[config.mk]
export PLATFORM = asap7
export DESIGN_NAME = intc_ext
export DESIGN_NICKNAME = d
export VERILOG_FILES = /design/src/rtl/intc_pkg.sv /design/src/rtl/intc_src.sv /design/src/rtl/intc_ext.sv
export SDC_FILE = /design/constraint.sdc
export NUM_CORES = 1
export LEC_CHECK = 0
export ABC_AREA = 1
export CORE_MARGIN = 2.5
export CORE_UTILIZATION = 60
export CORNER = WC
export CTS_BUF_LIST = BUFx4_ASAP7_75t_R BUFx8_ASAP7_75t_R
export CTS_CLUSTER_DIAMETER = 8
export DETAILED_ROUTE_END_ITERATION = 10
export DONT_BUFFER_PORTS = 1
export HOLD_SLACK_MARGIN = 3.0
export PLACE_DENSITY = 0.78
export SLEW_MARGIN = 20
export SYNTH_ARGS = -nofsm -noshare
export SYNTH_HDL_FRONTEND = slang
export SYNTH_SLANG_ARGS = --single-unit
[constraint.sdc]
# times in ps, capacitances in fF
create_clock -name clk -period 330 [get_ports clk]
set_clock_uncertainty 20 [all_clocks]
set_input_delay 66 -clock clk [delete_from_list [all_inputs] [get_ports clk]]
set_output_delay 66 -clock clk [all_outputs]
set_load 0.5 [all_outputs]
[src/rtl/intc_pkg.sv]
// intc_pkg: shared register offsets, limits and bank arithmetic for the intc_ext controller
package intc_pkg;
    localparam int REG_IE = 0;
    localparam int REG_IP = 1;
    localparam int REG_MODE = 2;
    localparam int REG_POL = 3;
    localparam int REG_STRIDE = 4;
    localparam int VEC_VALID_BIT = 7;
    localparam int INTC_MAX_INTS = 16;
    function automatic int bank_count(input int num_ints);
        return (num_ints + 7) / 8;
    endfunction
endpackage

[src/rtl/intc_src.sv]
// intc_src: per-source synchroniser, polarity normalisation and edge/level set request
module intc_src #(
    parameter int SYNC_STAGES = 2
) (
    input  logic clk,
    input  logic rst,
    input  logic irq_raw,
    input  logic pol,
    input  logic mode,
    output logic set_req
);
    logic [SYNC_STAGES-1:0] sync;
    logic s, s_d;
    assign s = sync[SYNC_STAGES-1] ^ pol;
    assign set_req = mode ? s & ~s_d : s;
    always_ff @(posedge clk) begin
        if (rst) begin
            sync <= '0;
            s_d <= 1'b0;
        end else begin
            sync <= {sync[SYNC_STAGES-2:0], irq_raw};
            s_d <= s;
        end
    end
endmodule

[src/rtl/intc_ext.sv]
// intc_ext: banked CSR interrupt controller with synchronised edge/level sources and a registered irq.
// Defining INTC_VECTOR_EN adds the read-only VEC priority register after the last bank.
module intc_ext
    import intc_pkg::*;
#(
    parameter logic [4:0] BASE_ADDR = 5'h0,
    parameter int NUM_INTS = 8,
    parameter int SYNC_STAGES = 2
) (
    input  logic                clk,
    input  logic                rst,
    input  logic [4:0]          csr_a,
    input  logic [7:0]          csr_di,
    input  logic                csr_we,
    output logic [7:0]          csr_do,
    input  logic [NUM_INTS-1:0] irqs_in,
    output logic                irq
);
    localparam int NB = bank_count(NUM_INTS);
    localparam int W = NB * 8;
    localparam logic [W-1:0] VALID = W'((64'd1 << NUM_INTS) - 64'd1);
    logic [W-1:0] ie, ip, mode, pol, set_w, wsel, wdata, pend;
    logic [NUM_INTS-1:0] set_req;
    logic [4:0] off;
    logic [2:0] bank;
    logic [1:0] rsel;
    logic reg_hit, reg_wr;
    genvar i;
    for (i = 0; i < NUM_INTS; i++) begin : g_src
        intc_src #(.SYNC_STAGES(SYNC_STAGES)) u_src (
            .clk(clk),
            .rst(rst),
            .irq_raw(irqs_in[i]),
            .pol(pol[i]),
            .mode(mode[i]),
            .set_req(set_req[i])
        );
    end
    assign set_w = W'(set_req);
    assign pend = ie & ip;
    assign off = csr_a - BASE_ADDR;
    assign bank = off[4:2];
    assign rsel = off[1:0];
    assign reg_hit = csr_a >= BASE_ADDR && off < 5'(REG_STRIDE * NB);
    assign reg_wr = csr_we && reg_hit;
    assign wdata = {NB{csr_di}};
    // Byte lane of the addressed bank, trimmed to implemented sources
    always_comb begin
        wsel = '0;
        for (int b = 0; b < NB; b++)
            if (bank == 3'(b)) wsel[8*b +: 8] = 8'hFF;
        wsel = wsel & VALID;
    end
`ifdef INTC_VECTOR_EN
    logic [7:0] vec;
    logic is_vec;
    assign is_vec = csr_a >= BASE_ADDR && off == 5'(REG_STRIDE * NB);
    always_comb begin
        vec = 8'h00;
        for (int j = NUM_INTS - 1; j >= 0; j--)
            if (pend[j]) begin
                vec = 8'(j);
                vec[VEC_VALID_BIT] = 1'b1;
            end
    end
`endif
    always_comb begin
        csr_do = 8'h00;
        for (int b = 0; b < NB; b++)
            if (reg_hit && bank == 3'(b))
                csr_do = rsel == 2'(REG_IE) ? ie[8*b +: 8] :
                         rsel == 2'(REG_IP) ? ip[8*b +: 8] :
                         rsel == 2'(REG_MODE) ? mode[8*b +: 8] : pol[8*b +: 8];
`ifdef INTC_VECTOR_EN
        if (is_vec) csr_do = vec;
`endif
    end
    // Set is OR-ed after the W1C mask so a colliding event is never lost
    always_ff @(posedge clk) begin
        if (rst) begin
            ie <= '0;
            ip <= '0;
            mode <= '0;
            pol <= '0;
            irq <= 1'b0;
        end else begin
            if (reg_wr && rsel == 2'(REG_IE)) ie <= (ie & ~wsel) | (wdata & wsel);
            if (reg_wr && rsel == 2'(REG_MODE)) mode <= (mode & ~wsel) | (wdata & wsel);
            if (reg_wr && rsel == 2'(REG_POL)) pol <= (pol & ~wsel) | (wdata & wsel);
            ip <= (ip & ~(reg_wr && rsel == 2'(REG_IP) ? wdata & wsel : '0)) | (set_w & VALID);
            irq <= |pend;
        end
    end
endmodule

==> out/results.tsv, run 1 <==
stage	metric	value	unit
cells_and_area	layout.cells.non_filler	433	
synth	synth_cell_types	24	
hold_path	worstHoldPathCells	3	
setup_path	crit_path_max_fanout	2	
pwr	clkPwrFrac	0.339	
clock_network	clock_latency	88	ps
timing	finalCriticalPeriod	369	ps
timing	setup-tns-final	-276	ps
detailed_routing	avgViaCountPerCell	6.09	
pwr	vdd_ir_drop_max	2.17	mV
timing	finalHoldViolCount	0	
timing	setup-violations-final	8	
cells_and_area	mostFrequentLayoutCells	BUFx2, DFFHQNx1, OAI21x1	
cells_and_area	area_delta_synth_final	15.6	%
detailed_routing	wl_per_cell	1.72	um
detailed_routing	ant_nets	0	
clock_network	cts-buffers-inserted	9	
synth	netlist.area_leader.share	0.386	
synth	netlist_area	43.1	um^2
timing	slew_viol_final	0	
die	fp.coreArea	68.2	um^2
synth	synth_seq_cells	57	
timing	postLayoutSetupSlackWorst	-39.1	ps
die	die_y	13.5	um
setup_path	critPathArrivalTime	283	ps
pwr	power.density	6520	nW/um^2
setup_path	ff2ff_path_depth	6	
run	max-cap-violations	0	
place	dp.cells	357	
pwr	combPwrFrac	0.139	
pwr	internal_power	237	uW
outcome	violations	setup timing	
clock_network	clock_path_buffers	2	
timing	layout_worst_path_cycle_share	1.12	
synth	ys_warn_count	1	
detailed_routing	vias	2639	
setup_path	crit_required	244	ps
setup_path	cp_slowest_cell	DFFHQNx1	
detailed_routing	wl	745	um
setup_path	cpLargestDelayFamily	flip-flops	
cells_and_area	layout_commonest_cell	BUFx2	
place	finalWeightedCongestion	0.548	
setup_path	path_depth	4	
synth	syn_nets	332	
pwr	seq_power_share	0.523	
die	rows	30	
setup_path	critPathKind	register to output pin	
global_route	overflow	0	
setup_path	path_buf_inv	1	
synth	synth.top_cells.by_area	DFFHQNx1, OAI21x1, NOR2x2	
clock_network	clkTransAtPathRegs	30	ps
synth	ys_seq_area_frac	0.386	
timing	worst_pin_slew	203	ps
cells_and_area	diodes	0	
setup_path	critPathCaptureType	output pin	
detailed_routing	firstDrtPassIters	4	
detailed_routing	drt_iter0_drc	47	
die	die_w	13.5	um
hold_path	min_path_type	primary input to register	
synth	yosysTopAreaCell	DFFHQNx1	
setup_path	cp_common_cell	AOI21x1	
cells_and_area	drive_gt1_frac	0.456	
pwr	p_leak	624	nW
clock_network	cts_tree	done	
synth	syn_area_per_cell	0.140	um^2
pwr	p_switching	87.0	uW
global_route	grt_max_degree	24	
cells_and_area	utilization	0.730	
setup_path	slowest_delay	88	ps
setup_path	cp-start-kind	register	
place	hpwlAfterDp	558	um
synth	synthCells	308	
die	initial_core_util	0.631	
pwr	swShare	0.268	
outcome	outcome	complete, but fails checks	
detailed_routing	drcViolationCount	0	
cells_and_area	fin_nets	392	
clock_network	root_buffer	BUFx4	
global_route	grtUsageTotal	0.0526	
setup_path	crit_chain	INVx1 -> AND3x1 -> AOI21x1 -> AOI21x1	
timing	max_freq	2.71	GHz
timing	rsz0062_at_grt	true	
timing	maxSlewHeadroom	0.365	
global_route	grt_pass1_vias	2436	
place	io_buffers	0	
global_route	grt_pass1_wl	1220	um
die	die_area	182	um^2
clock_network	cts_max_level	3	
clock_network	cts_sinks	57	
die	io_pins	33	
-- flip-flops by register name, summed over array words and instances (netlist names) --
register,cells
g_src.u_src.sync,16
g_src.u_src.s_d,8
ie,8
ip,8
mode,8
pol,8
irq,1
-- worst paths after layout --
check | from | end | slack (ps)
max | ip[0] | csr_do[0] | -39
min | csr_di[3] | mode[3] | 5
max reg2reg | pol[5] | ip[5] | 39
min reg2reg | g_src[2].u_src.sync[0] | g_src[2].u_src.sync[1] | 46
-- power groups by stage --
stage / clock (mW) / combinational (mW) / sequential [mW]
floorplan: 0 / 0.0337 / 0.176
global placement: 0 / 0.0315 / 0.176
detailed placement: 0 / 0.0318 / 0.176
CTS: 0.111 / 0.0435 / 0.170
global route: 0.117 / 0.0473 / 0.170
finish: 0.110 / 0.0450 / 0.170
-- cell usage after synthesis --
library cell and number:
NOR3x2 1, AND3x1 8, INVx1 34, OA21x2 3, INVx2 5, AOI211x1 1
BUFx5 2, INVx4 1, BUFx3 4, BUFx6f 4, XNOR2x2 5, NAND3x2 4
AND2x4 7, AO21x1 13, NAND2x1 3, NOR2x1 15, AOI21x1 25, OAI22x1 3
AND4x1 3, AND2x2 26, NOR2x2 27, BUFx2 6, OAI21x1 51, DFFHQNx1 57
-- final cells by class --
cell class / instances / area (um^2)
Multi-Input combinational cell: 195 / 23.0
Fill cell: 352 / 18.4
Sequential cell: 57 / 16.6
Timing Repair Buffer: 65 / 4.96
Inverter: 40 / 2.01
Tap cell: 60 / 1.75
Clock buffer: 10 / 1.09
Clock inverter: 6 / 0.394
-- layer usage --
| layer | GRT usage | wire length (um) | share of wire |
|---|---|---|---|
| M5 | 0.0176 | 17 | 0.023 |
| M2 | 0.124 | 321 | 0.43 |
| M6 | 0 | 0 | 0 |
| M7 | 0 | 0 | 0 |
| M4 | 0.0252 | 72 | 0.097 |
| M3 | 0.0911 | 333 | 0.45 |
-- per-stage QoR --
stage          hold WS (ps)  power (mW)  worst slack [ps]  instance area, um^2
6_report               5.41       0.325             -39.1                 49.8
5_1_grt                3.71       0.334             -60.6                 49.8
4_1_cts                3.11       0.324             -42.4                 49.2
3_5_place_dp           43.1       0.208              22.8                 43.8
3_3_place_gp           42.4       0.207              24.2                 43.8
2_1_floorplan          51.5       0.209              22.6                 43.1
-- cells by family (layout without fill, tap and decap cells) --
family,after synthesis,after routing,share of synthesized area
flip-flops,57,57,0.386
AO/OA/AOI/OAI,96,96,0.253
XOR/XNOR,5,5,0.0186
buffers and inverters,56,121,0.0805
AND/OR/NAND/NOR,94,94,0.262
-- repair_timing --
item / CTS / global route
gates resized for setup: 6 / 4
pin swaps: 0 / 0
endpoints found under the setup margin: 8 / 8
setup buffers: 17 / 7
hold endpoints to repair: 57 / 2
hold buffers: 35 / 1
-- worst min-delay path, cell delays in order --
cell	delay (ps)
BUFx2	32
OAI21x1	24
NOR2x2	12
Power figures use the tool's default switching activity.
==> run 2, diff against run 1 <==
--- a/config.mk
+++ b/config.mk
@@ -6,15 +6,15 @@
 export NUM_CORES = 1
 export LEC_CHECK = 0
 export ABC_AREA = 1
+export BUFFER_PORTS_ARGS = -buffer_cell BUFx2_ASAP7_75t_R
 export CORE_MARGIN = 2.5
 export CORE_UTILIZATION = 60
 export CORNER = WC
 export CTS_BUF_LIST = BUFx4_ASAP7_75t_R BUFx8_ASAP7_75t_R
 export CTS_CLUSTER_DIAMETER = 8
 export DETAILED_ROUTE_END_ITERATION = 10
-export DONT_BUFFER_PORTS = 1
 export HOLD_SLACK_MARGIN = 3.0
-export PLACE_DENSITY = 0.78
+export PLACE_DENSITY = 0.82
 export SLEW_MARGIN = 20
 export SYNTH_ARGS = -nofsm -noshare
 export SYNTH_HDL_FRONTEND = slang
==> run 2 against run 1 <==
The run still ends with setup timing unresolved. Sequential cell count stayed put. Setup slack worse by 23 ps. Cell count is 7.4% higher. First-iteration DRC count is 68% higher. Critical path depth is 1 higher. Critical endpoint is now csr_do[3]. Largest power group unchanged.
==> out/results.tsv, run 2 (same netlist as run 1, synthesis figures left out) <==
stage	metric	value	unit	change
setup_path	cp_common_cell	AOI21x1		
clock_network	clock_path_buffers	2		unchanged
cells_and_area	diodes	0		unchanged
cells_and_area	area_delta_synth_final	22.6	%	
outcome	violations	setup timing		
global_route	grtUsageTotal	0.0538		+0.00120
clock_network	cts_sinks	57		unchanged
die	die_y	13.5	um	unchanged
setup_path	rrSetupSlack	15	ps	-24 ps
die	die_area	182	um^2	unchanged
clock_network	clkTransAtPathRegs	31	ps	about the same
clock_network	cts_max_level	3		unchanged
run	max-cap-violations	0		unchanged
pwr	vdd_ir_drop_max	2.46	mV	+14%
die	die_w	13.5	um	unchanged
pwr	internal_power	251	uW	+5.7%
pwr	finalPower	338	uW	+4.2%
cells_and_area	multi_input_area	23.0	um^2	unchanged
place	pre_cts_slack	-35.2	ps	-57.9 ps
detailed_routing	wl_per_cell	1.65	um	-4.0%
die	fp.coreArea	68.2	um^2	unchanged
cells_and_area	fin_nets	425		+8.4%
timing	finalCriticalPeriod	392	ps	+23.3 ps
global_route	overflow	0		unchanged
setup_path	r2r-end	ip[5]		
global_route	grt_pass1_wl	1270	um	+4.0%
global_route	grt_pass1_vias	2726		+12%
detailed_routing	avgViaCountPerCell	6.08		-0.21%
detailed_routing	vias	2828		+7.2%
timing	maxSlewHeadroom	0.539		+0.174
pwr	p_leak	691	nW	+11%
setup_path	reg2reg_from	pol[5]		
setup_path	startpoint	ip[3]		
clock_network	cts-buffers-inserted	9		unchanged
timing	worst_pin_slew	148	ps	-55.6 ps
global_route	grt_max_degree	17		-29%
hold_path	min_path_type	primary input to register		
clock_network	root_buffer	BUFx4		
cells_and_area	layout_commonest_cell	BUFx2		
cells_and_area	largest_register_ffs	16		unchanged
die	io_pins	33		unchanged
timing	postLayoutSetupSlackWorst	-62.4	ps	-23.3 ps
setup_path	crit_required	244	ps	about the same
detailed_routing	ant_nets	0		unchanged
setup_path	ff2ff_path_depth	7		+1
pwr	seq_power_share	0.502		-0.021
setup_path	crit_chain	INVx1 -> AND3x1 -> AOI21x1 -> AOI21x1 -> BUFx3		
setup_path	critPathKind	register to output pin		
detailed_routing	drcViolationCount	0		unchanged
die	rows	30		unchanged
detailed_routing	wl	768	um	+3.1%
cells_and_area	drive_gt1_frac	0.489		+0.0331
timing	setup-tns-final	-470	ps	-194 ps
outcome	outcome	complete, but fails checks		
die	initial_core_util	0.631		unchanged
timing	setup-violations-final	8		unchanged
clock_network	cts_tree	done		
cells_and_area	mostFrequentLayoutCells	BUFx2, DFFHQNx1, OAI21x1		
cells_and_area	num-fill-cells	312		-11%
pwr	clkPwrFrac	0.342		+0.003
pwr	combPwrFrac	0.156		+0.017
pwr	power.density	6400	nW/um^2	-1.8%
setup_path	crit_end	csr_do[3]		
setup_path	crit_path_max_fanout	2		unchanged
timing	holdWs	4.07	ps	-1.34 ps
timing	layout_worst_path_cycle_share	1.19		+0.0706
place	finalWeightedCongestion	0.559		+2.0%
timing	max_freq	2.55	GHz	-5.9%
pwr	p_switching	86.9	uW	-0.12%
pwr	swShare	0.257		-0.0110
setup_path	critPathArrivalTime	306	ps	+23 ps
setup_path	critPathCaptureType	output pin		
detailed_routing	firstDrtPassIters	4		unchanged
cells_and_area	top_register	g_src.u_src.sync		
clock_network	clock_latency	87	ps	about the same
setup_path	cp-start-kind	register		
setup_path	cp_slowest_cell	DFFHQNx1		
timing	slew_viol_final	0		unchanged
place	io_buffers	32		+32
place	hpwlAfterDp	598	um	+7.2%
setup_path	slowest_delay	86	ps	-2 ps
detailed_routing	drt_iter0_drc	79		+68%
timing	finalHoldViolCount	0		unchanged
cells_and_area	ff_latch_area	16.6	um^2	unchanged
timing	rsz0062_at_grt	true		
-- run 2: changes by cell type in the layout (fill, tap and decap cells not counted) --
cell	before	now
INVx4	2	1
BUFx3	0	10
INVx1	24	28
INVx2	19	13
BUFx6f	3	9
BUFx2	62	79
BUFx8	1	2
BUFx4	9	10
-- run 2: how the worst min path moves through the flow --
stage | slack [ps] | startpoint | endpoint | cells after the start
6_report | 4 | csr_di[3] | mode[3] | 3
5_1_grt | 4 | csr_di[3] | mode[3] | 3
4_1_cts | 4 | csr_di[3] | mode[3] | 3
3_5_place_dp | 51 | g_src[0].u_src.sync[0] | g_src[0].u_src.sync[1] | 1
3_3_place_gp | 51 | g_src[1].u_src.sync[0] | g_src[1].u_src.sync[1] | 1
2_1_floorplan | 51 | g_src[3].u_src.sync[0] | g_src[3].u_src.sync[1] | 1
-- run 2: power groups by stage --
stage / combinational [mW] / sequential, mW / clock, mW
2_1_floorplan: 0.0337 / 0.176 / 0
3_3_place_gp: 0.0455 / 0.176 / 0
3_5_place_dp: 0.0462 / 0.176 / 0
4_1_cts: 0.0508 / 0.170 / 0.117
5_1_grt: 0.0552 / 0.170 / 0.123
6_report: 0.0527 / 0.170 / 0.116
-- run 2: area by class of cell --
cell class,instances,share of cell area
Clock inverter,3,0.00359
Sequential cell,57,0.315
Tap cell,60,0.0331
Multi-Input combinational cell,195,0.435
Timing Repair Buffer,98,0.150
Clock buffer,12,0.0259
Inverter,40,0.0370
-- run 2: timing repair --
item / in CTS / in global routing
hold endpoints to repair: 8 / 4
pin swaps: 8 / 2
gates resized for setup: 12 / 2
setup buffers: 18 / 12
hold buffers: 8 / 3
setup endpoints to repair: 8 / 8
-- run 2: stage by stage --
step            util  area, um^2  cells
2_1_floorplan      -        43.1    308
3_3_place_gp   0.704        48.1    409
3_5_place_dp   0.704        48.1    409
4_1_cts        0.758        51.7    450
5_1_grt        0.774        52.8    465
6_report       0.774        52.8    465
-- run 2: critical path, delay by kind of cell (launching register included) --
| family | cells | cell delay [ps] |
|---|---|---|
| flops | 1 | 86 |
| buf+inv | 2 | 51 |
| simple gates | 1 | 45 |
| compound gates | 2 | 38 |
-- run 2: routing by layer --
metal / vias up / wire, um / GRT usage
M5: 0 / 24 / 0.0178
M7: - / 0 / 0
M1: 1170 / - / -
M4: 27 / 79 / 0.0210
M3: 124 / 370 / 0.104
M6: 0 / 0 / 0
M2: 1507 / 294 / 0.119
==> run 3, diff against run 2 <==
--- a/config.mk
+++ b/config.mk
@@ -7,14 +7,16 @@
 export LEC_CHECK = 0
 export ABC_AREA = 1
 export BUFFER_PORTS_ARGS = -buffer_cell BUFx2_ASAP7_75t_R
+export CELL_PAD_IN_SITES_DETAIL_PLACEMENT = 0
+export CELL_PAD_IN_SITES_GLOBAL_PLACEMENT = 2
 export CORE_MARGIN = 2.5
-export CORE_UTILIZATION = 60
+export CORE_UTILIZATION = 41
 export CORNER = WC
 export CTS_BUF_LIST = BUFx4_ASAP7_75t_R BUFx8_ASAP7_75t_R
 export CTS_CLUSTER_DIAMETER = 8
 export DETAILED_ROUTE_END_ITERATION = 10
 export HOLD_SLACK_MARGIN = 3.0
-export PLACE_DENSITY = 0.82
+export PLACE_DENSITY_LB_ADDON = 0.1
 export SLEW_MARGIN = 20
 export SYNTH_ARGS = -nofsm -noshare
 export SYNTH_HDL_FRONTEND = slang
==> constraint.sdc (replaced) <==
# times in ps, capacitances in fF
create_clock -name clk -period 330 [get_ports clk]
set_clock_uncertainty 20 [all_clocks]
set_input_delay 66 -clock clk [delete_from_list [all_inputs] [get_ports clk]]
set_output_delay 66 -clock clk [all_outputs]
set_load 5 [all_outputs]
==> run 3 against run 2 <==
The flow still finishes with violations (setup timing). Critical path depth rose by 1. Sequential power barely moved. Worst hold slack improved by 1.9 ps. Non-clock buffer count fell by 6. Cell count rose by 1.9%. Register-to-register slack improved by 17 ps. Power rose by 3.7%. Routed wire length fell by 0.78%. Combinational power barely moved. Cell area barely moved. Sequential share of layout area barely moved. Critical endpoint is now csr_do[5]. Largest cell class unchanged. Highest routed layer unchanged.
==> out/results.tsv, run 3 (same netlist as run 1, synthesis figures left out) <==
stage	metric	value	unit	change
global_route	overflow	0		unchanged
cells_and_area	drive_gt1_frac	0.468		-0.0214
die	rows	37		+23%
detailed_routing	ant_nets	0		unchanged
setup_path	crit_end	csr_do[5]		
clock_network	cts_max_level	3		unchanged
setup_path	r2r-end	ip[2]		
detailed_routing	drt_iter0_drc	37		-53%
cells_and_area	fin_nets	419		-1.4%
global_route	grt_pass1_vias	2500		-8.3%
timing	maxSlewHeadroom	0.603		+0.0643
setup_path	startpoint	pol[5]		
timing	postLayoutSetupSlackWorst	-70.4	ps	-7.96 ps
clock_network	cts_tree	done		
outcome	outcome	complete, but fails checks		
detailed_routing	wl	762	um	-0.78%
detailed_routing	m2_length	350	um	+19%
timing	holdWs	6.01	ps	+1.95 ps
setup_path	ff2ff_path_depth	5		-2
timing	layout_worst_path_cycle_share	1.21		+0.0241
cells_and_area	top_register	g_src.u_src.sync		
cells_and_area	area_delta_synth_final	22.6	%	about the same
clock_network	root_buffer	BUFx4		
clock_network	clock_path_buffers	2		unchanged
setup_path	critPathCaptureType	output pin		
clock_network	clkTransAtPathRegs	31	ps	about the same
place	finalWeightedCongestion	0.537		-4.0%
cells_and_area	layout_commonest_cell	BUFx2		
cells_and_area	diodes	0		unchanged
hold_path	worstHoldPathCells	3		unchanged
setup_path	rrSetupSlack	33	ps	+17 ps
die	io_pins	33		unchanged
pwr	vdd_ir_drop_max	2.53	mV	+2.7%
timing	rsz0062_at_grt	true		
timing	setup-violations-final	8		unchanged
pwr	power.density	6640	nW/um^2	+3.7%
timing	worst_pin_slew	127	ps	-20.6 ps
timing	slew_viol_final	0		unchanged
detailed_routing	wl_m4	63	um	-20%
detailed_routing	m3WireLength	323	um	-13%
cells_and_area	largest_register_ffs	16		unchanged
pwr	p_leak	680	nW	-1.6%
timing	setup-tns-final	-547	ps	-76.9 ps
die	die_area	233	um^2	+28%
die	initial_core_util	0.423		-0.209
timing	finalHoldViolCount	0		unchanged
global_route	grtUsageTotal	0.0424		-0.0114
timing	max_freq	2.50	GHz	-2.0%
global_route	grt_pass1_wl	1240	um	-2.3%
timing	finalCriticalPeriod	400	ps	+7.96 ps
setup_path	crit_required	244	ps	about the same
setup_path	cp-start-kind	register		
global_route	grt_max_degree	18		+1
detailed_routing	firstDrtPassIters	2		-2
hold_path	min_path_type	primary input to register		
place	io_buffers	32		unchanged
detailed_routing	drcViolationCount	0		unchanged
setup_path	critPathKind	register to output pin		
run	max-cap-violations	0		unchanged
setup_path	critPathArrivalTime	314	ps	+8 ps
setup_path	reg2reg_from	pol[2]		
detailed_routing	wl_per_cell	1.61	um	-2.7%
outcome	violations	setup timing		
clock_network	cts-buffers-inserted	9		unchanged
die	die_y	15.3	um	+13%
cells_and_area	mostFrequentLayoutCells	BUFx2, DFFHQNx1, OAI21x1		
place	hpwlAfterDp	609	um	+1.7%
die	die_w	15.3	um	+13%
detailed_routing	avgViaCountPerCell	5.55		-8.8%
setup_path	crit_path_max_fanout	2		unchanged
clock_network	cts_sinks	57		unchanged
clock_network	clock_latency	87	ps	about the same
die	fp.coreArea	102	um^2	+49%
detailed_routing	vias	2630		-7.0%
==> run 3: layer usage <==
| metal | up-vias | global-route usage | share of wire |
|---|---|---|---|
| M7 | - | 0 | 0 |
| M5 | 0 | 0.0170 | 0.031 |
| M1 | 1160 | - | - |
| M6 | 0 | 0 | 0 |
| M3 | 74 | 0.0701 | 0.42 |
| M4 | 20 | 0.0189 | 0.083 |
| M2 | 1376 | 0.103 | 0.46 |
==> run 3: power by group <==
part | internal, mW | switching (mW) | total [mW]
clock network | 0.0719 | 0.0568 | 0.129
logic | 0.0230 | 0.0291 | 0.0525
registers | 0.167 | 0.00256 | 0.169
==> run 3: cell type report <==
cell class	instances	area, um^2
Clock buffer	14	1.65
Clock inverter	2	0.131
Fill cell	569	49.1
Inverter	40	1.90
Multi-Input combinational cell	195	23.0
Sequential cell	57	16.6
Tap cell	74	2.16
Timing Repair Buffer	92	7.39
==> run 3: what timing repair did <==
action / 4_1_cts / 5_1_grt
setup buffers: 9 / 2
endpoints found under the hold margin: 10 / 4
pin swaps: 8 / 0
hold buffers: 10 / 2
resized for setup: 8 / 0
setup endpoints to repair: 8 / 8
==> run 3: how the worst min path moves through the flow <==
stage | start | end | slack (ps)
after floorplan | g_src[3].u_src.sync[0] | g_src[3].u_src.sync[1] | 51
after global placement | g_src[2].u_src.sync[0] | g_src[2].u_src.sync[1] | 52
after detailed placement | g_src[6].u_src.sync[0] | g_src[6].u_src.sync[1] | 52
after CTS | csr_di[4] | ie[4] | 3
after global routing | csr_di[4] | pol[4] | 3
final | csr_di[7] | ie[7] | 6
==> run 3: per-stage QoR <==
step,power (mW),setup slack [ps],utilization,cell area [um^2],std cells
CTS,0.353,-74.0,0.515,52.5,470
global placement,0.224,-50.5,0.483,49.3,435
global route,0.362,-90.3,0.518,52.8,474
floorplan,0.210,1.60,-,43.1,308
detailed placement,0.225,-52.8,0.483,49.3,435
finish,0.351,-70.4,0.518,52.8,474
==> run 3: critical path: stages, from the launching register on <==
cell	delay, ps
DFFHQNx1	84
INVx1	22
OAI21x1	16
OAI21x1	25
AOI21x1	24
AOI21x1	18
BUFx3	37
